File: config.mk
export PLATFORM = ihp-sg13g2
export DESIGN_NAME = hpu_oam_dma
export DESIGN_NICKNAME = d
export VERILOG_FILES = /design/src/rtl/hpu_pkg.sv /design/src/rtl/hpu_oam_dma.sv
export SDC_FILE = /design/constraint.sdc
export NUM_CORES = 1
export LEC_CHECK = 0
export CORE_UTILIZATION = 55
export CTS_CLUSTER_DIAMETER = 80
export DETAILED_ROUTE_END_ITERATION = 8
export DONT_BUFFER_PORTS = 1
export HOLD_SLACK_MARGIN = 0.12
export PLACE_DENSITY = 0.74
export SLEW_MARGIN = 20
export SYNTH_ARGS = -nofsm -noshare
export SYNTH_HDL_FRONTEND = slang
export SYNTH_SLANG_ARGS = --single-unit
export TNS_END_PERCENT = 30
File: constraint.sdc
create_clock -name clk -period 1.6 [get_ports clk]
set_input_delay 0.16 -clock clk [delete_from_list [all_inputs] [get_ports clk]]
set_output_delay 0.16 -clock clk [all_outputs]
set_load 0.005 [all_outputs]
File: src/rtl/hpu_pkg.sv
// Shared HPU constants: OAM geometry, vertical-blank threshold and the OAM DMA state encoding.
// The sprite loader imports the same package so both sides agree on the record layout.
package hpu_pkg;

    localparam logic [15:0] OAM_BASE         = 16'h3000;
    localparam int          SPRITE_DATA_SIZE = 4;
    localparam int          NUM_SPRITES      = 64;
    localparam int          OAM_IDX_W        = $clog2(NUM_SPRITES);
    localparam logic [9:0]  ACTIVE_LINES     = 10'd480;

    // Byte offsets inside one OAM record
    localparam logic [1:0]  OAM_Y    = 2'd0;
    localparam logic [1:0]  OAM_TILE = 2'd1;
    localparam logic [1:0]  OAM_X    = 2'd2;
    localparam logic [1:0]  OAM_PAL  = 2'd3;

    typedef enum logic [1:0] {
        IDLE  = 2'd0,
        READ  = 2'd1,
        WRITE = 2'd2,
        DONE  = 2'd3
    } dma_state_t;

endpackage

File: src/rtl/hpu_oam_dma.sv
// Copies sprite attribute records from CPU-side memory into OAM, one byte per read/write pair.
// VRAM writes are only issued during vertical blank; the FSM parks in WRITE until vblank arrives.
module hpu_oam_dma
    import hpu_pkg::*;
(
    input  logic        clk,
    input  logic        reset,
    input  logic [9:0]  true_line,
    input  logic        start,
    input  logic [7:0]  src_page,
    input  logic [5:0]  first_sprite,
    input  logic [6:0]  sprite_count,
    output logic        src_req,
    output logic [15:0] src_addr_out,
    input  logic        src_ack,
    input  logic [7:0]  src_data_in,
    output logic        vram_we,
    output logic [15:0] vram_addr_out,
    output logic [7:0]  vram_data_out,
    output logic        busy,
    output logic        done
);

    dma_state_t           state_reg, state_next;
    logic [7:0]           byte_idx_reg;
    logic [7:0]           last_idx_reg;
    logic [7:0]           src_page_reg;
    logic [OAM_IDX_W-1:0] first_sprite_reg;
    logic [7:0]           data_reg;

    logic                 vblank;
    logic [6:0]           count_clamped;
    logic [7:0]           last_idx_next;

    // The record index wraps inside the 64-entry table, so the address never leaves OAM.
    function automatic logic [15:0] oam_addr(input logic [OAM_IDX_W-1:0] first,
                                             input logic [7:0]           idx);
        logic [OAM_IDX_W-1:0] rec;
        rec = first + idx[7:2];
        return OAM_BASE + {8'h00, rec, idx[1:0]};
    endfunction

    function automatic logic [6:0] clamp_count(input logic [6:0] c);
        return (c > 7'(NUM_SPRITES)) ? 7'(NUM_SPRITES) : c;
    endfunction

    assign vblank        = (true_line >= ACTIVE_LINES);
    assign count_clamped = clamp_count(sprite_count);
    // A clamped count of 64 has zero low bits, and 0 - 1 yields 255, the last byte of a full table.
    assign last_idx_next = {count_clamped[5:0], 2'b00} - 8'd1;

    always_ff @(posedge clk) begin
        if (reset) begin
            state_reg        <= IDLE;
            byte_idx_reg     <= 8'd0;
            last_idx_reg     <= 8'd0;
            src_page_reg     <= 8'd0;
            first_sprite_reg <= '0;
            data_reg         <= 8'd0;
        end else begin
            state_reg <= state_next;
            case (state_reg)
                IDLE: begin
                    if (start) begin
                        src_page_reg     <= src_page;
                        first_sprite_reg <= first_sprite;
                        last_idx_reg     <= last_idx_next;
                        byte_idx_reg     <= 8'd0;
                    end
                end
                READ: begin
                    if (src_ack) begin
                        data_reg <= src_data_in;
                    end
                end
                WRITE: begin
                    if (vblank) begin
                        byte_idx_reg <= byte_idx_reg + 8'd1;
                    end
                end
                default: ;
            endcase
        end
    end

    always_comb begin
        state_next = state_reg;
        case (state_reg)
            IDLE: begin
                if (start) begin
                    state_next = (count_clamped == 7'd0) ? DONE : READ;
                end
            end
            READ: begin
                if (src_ack) begin
                    state_next = WRITE;
                end
            end
            WRITE: begin
                if (vblank) begin
                    state_next = (byte_idx_reg == last_idx_reg) ? DONE : READ;
                end
            end
            DONE:    state_next = IDLE;
            default: state_next = IDLE;
        endcase
    end

    always_comb begin
        src_req       = 1'b0;
        src_addr_out  = 16'h0000;
        vram_we       = 1'b0;
        vram_addr_out = 16'h0000;
        vram_data_out = 8'h00;
        busy          = 1'b0;
        done          = 1'b0;
        case (state_reg)
            READ: begin
                busy         = 1'b1;
                src_req      = 1'b1;
                src_addr_out = {src_page_reg, 8'h00} + {8'h00, byte_idx_reg};
            end
            WRITE: begin
                busy          = 1'b1;
                vram_we       = vblank;
                vram_addr_out = oam_addr(first_sprite_reg, byte_idx_reg);
                vram_data_out = data_reg;
            end
            DONE: begin
                busy = 1'b1;
                done = 1'b1;
            end
            default: ;
        endcase
    end

endmodule

==> metrics <==
status finished clean; hold path endpoint last_idx_reg[4]; synthesized instance count about 300; r2r worst-path depth 7; total detailed-routing wirelength 8450 microns; clk root buf buf_4; Distinct cells, synth 32; num ports slightly below 90; Avg WL per Cell roughly 22 microns; CP max FO 8; initial antenna violation count 0; Initial DRC Count 123; clock skew ~0.0047 ns; Crit. Startpoint byte_idx_reg[3]; area grow syn2layout 19.6%; GPL Wtd Cong 0.546; register area share after synthesis between 40 and 50%; Sequential Power Share about 67%; Netlist Area Pre-Place ~4300 sq um; Post-synth top flop dfrbpq_1; total core area around 7700 sq um; FF-to-FF Start state_reg[0]; Synth area leaders dfrbpq_1 (44%), nand2_1 (9.0%), and2_1 (7.9%); Fin Setup TNS 0 ns; WP data arrival 1.29 ns; clk sinks 39; RSZ-0062 raised after global routing false; ratio of cells with drive above 1 in the final layout under 10%; Die Span X 124 microns; FP Rows 23; nature of the critical path startpoint register; Mapped Avg Cell Area ~15 sq um; switching share of power a little under a fifth; DRC viols 0; fin crit period 1.45 ns; Reg clk slew, reported paths 0.04 ns; total grt overflow 0; antenna-violating nets left 0; first-pass GRT wire length roughly 14000 microns; Initial Util ~57%; FF/Latch Area roughly 1900 sq um; die height around 120 microns; # diodes 0; number of global-route vias before repair roughly 2100; Max Cap Viol 0; Hold Slack 0.133 ns; max-fanout violation count 0; die area 15300 sq um; pin count of the biggest net entering global routing 35; worst hold path depth 3; Logic pwr share about an eighth; Final Setup Violations 0; Filler Cell Count around 390; R2R Path End src_page_reg[2]; Achievable Freq between 600 and 700 MHz; num tapcells 0; Hold Crit Start sprite_count[0]; Switch Pwr just over 400 uW; CTS tree done; PortBufs 0; Hold Fails Final Rpt 0; Clock Tree Buf Depth 2; Clk pwr share 19.8%; Hold Path Class in -> reg; nets ~430; DR vias/cell between 5 and 6; Power Density a little over 400 nW/um^2; Multi-input gate area about 2100 sq um; 1st-pass router iterations 4; Slew Limit Fails 0; dominant cell type by area after synthesis dfrbpq_1; flop2flop setup slack 0.16 ns; Syn. warnings 1; flops & latches, synth 39; Worst Path Required 1.44 ns; total track usage a little under 8%; worst-skew pair later-pin latency about 0.22 ns; Post-DP HPWL 6320 microns; Vias roughly 2100; critical path class reg -> out; Final Cycle Share slightly above 90%; Max-slew headroom about nine tenths; Leakage Power approximately 180 nW; Pint 1.73 mW; TritonCTS buffer count 9; share of the synthesized area in the top cell type 44.0%; Slew @ Worst Pin about 0.21 ns; H-tree levels 3; Peak supply drop approximately 5400 uV; Critical Path Sink Type output pin
-- timing repair --
| item | 4_1_cts | 5_1_grt |
|---|---|---|
| setup buffers | 0 | 2 |
| setup endpoints to repair | 0 | 3 |
| gates resized for setup | 0 | 2 |
| hold endpoints to repair | 34 | 1 |
| hold buffers | 28 | 1 |
-- layout by cell type (no fill, tap or decap) --
master,count
inv_4,1
buf_4,9
or4_1,1
tielo,6
a221oi_1,5
inv_1,13
tiehi,39
o21ai_1,8
nor4_1,2
and2_2,1
xnor2_1,12
and2_1,38
dfrbpq_1,39
nand2b_1,7
a22oi_1,1
nand4_1,8
nand3_1,1
dlygate4sd3_1,29
nand2_2,1
nor2_2,1
xor2_1,8
nor2_1,17
a21oi_1,37
or2_1,2
nor3_1,8
or2_2,1
and3_1,1
buf_2,2
nand2_1,53
mux2_1,2
nor2b_1,2
or3_1,1
nand3b_1,2
buf_1,21
a21o_1,2
-- cell usage after synthesis, drive strengths merged (2+ instances only) --
cell,number
nand3b,2
a221oi,5
a21oi,37
a21o,2
nor3,8
nor2,18
mux2,2
or2,3
and2,39
nor4,2
dfrbpq,39
xor2,8
nor2b,2
xnor2,12
inv,13
nand2,54
nand2b,7
buf,23
o21ai,8
nand4,8
-- how the worst max path moves through the flow --
stage                        to  slack (ns)  cells after the start
2_1_floorplan  vram_addr_out[6]        0.40                      6
3_3_place_gp   vram_addr_out[7]        0.34                      5
3_5_place_dp   vram_addr_out[7]        0.30                      5
4_1_cts         src_page_reg[2]        0.04                      7
5_1_grt         src_page_reg[2]        0.02                      7
6_report       vram_addr_out[6]        0.15                      7
-- power by group through the flow --
stage / Combinational [mW] / Sequential (mW) / Clock (mW)
3_5_place_dp: 0.218 / 1.45 / 0
5_1_grt: 0.318 / 1.44 / 0.474
4_1_cts: 0.271 / 1.43 / 0.436
3_3_place_gp: 0.214 / 1.45 / 0
2_1_floorplan: 0.178 / 1.44 / 0
6_report: 0.279 / 1.43 / 0.424
-- cells by family (layout without fill, tap and decap cells) --
family                 count (synthesis)  after routing  share of synthesized area, %
multiplexers                           2              2                         0.836
other                                  2             45                         0.334
AO/OA/AOI/OAI                         53             53                          11.9
XOR/XNOR                              20             20                          6.69
AND/OR/NAND/NOR                      147            147                          28.7
flip-flops                            39             39                          44.0
buffers and inverters                 36             75                          7.53
-- worst max-delay path, cell delays in order (launching register included) --
cell,delay (ns)
dfrbpq_1,0.24
or2_1,0.14
a221oi_1,0.15
buf_2,0.13
buf_1,0.08
nor2_1,0.05
a21oi_1,0.09
mux2_1,0.19
-- per-stage QoR --
stage	std cells	total power [mW]	setup slack (ns)	utilization, %	cell area [sq um]
finish	381	2.14	0.150	67.6	5190
global route	381	2.23	0.0155	67.6	5190
CTS	373	2.14	0.0370	66.6	5110
detailed placement	335	1.67	0.296	58.9	4520
global placement	335	1.66	0.336	58.9	4520
floorplan	342	1.62	0.404	-	4650
-- area by class of cell --
| type | instances | share of cell area [%] |
|---|---|---|
| Multi-Input combinational cell | 222 | 40.4 |
| Tie cell | 45 | 6.29 |
| Timing Repair Buffer | 52 | 12.4 |
| Sequential cell | 39 | 36.8 |
| Inverter | 13 | 1.47 |
| Clock buffer | 9 | 2.52 |
| Clock inverter | 1 | 0.105 |
-- metal layers --
| layer | routed length, microns | vias to the layer above | global-route usage, % |
|---|---|---|---|
| Metal1 | - | 1128 | - |
| Metal2 | 4960 | 916 | 22.0 |
| Metal3 | 3440 | 17 | 11.1 |
| Metal4 | 45 | 0 | 0 |
| Metal5 | 0 | - | 0 |
(Power assumes the default switching activity.)
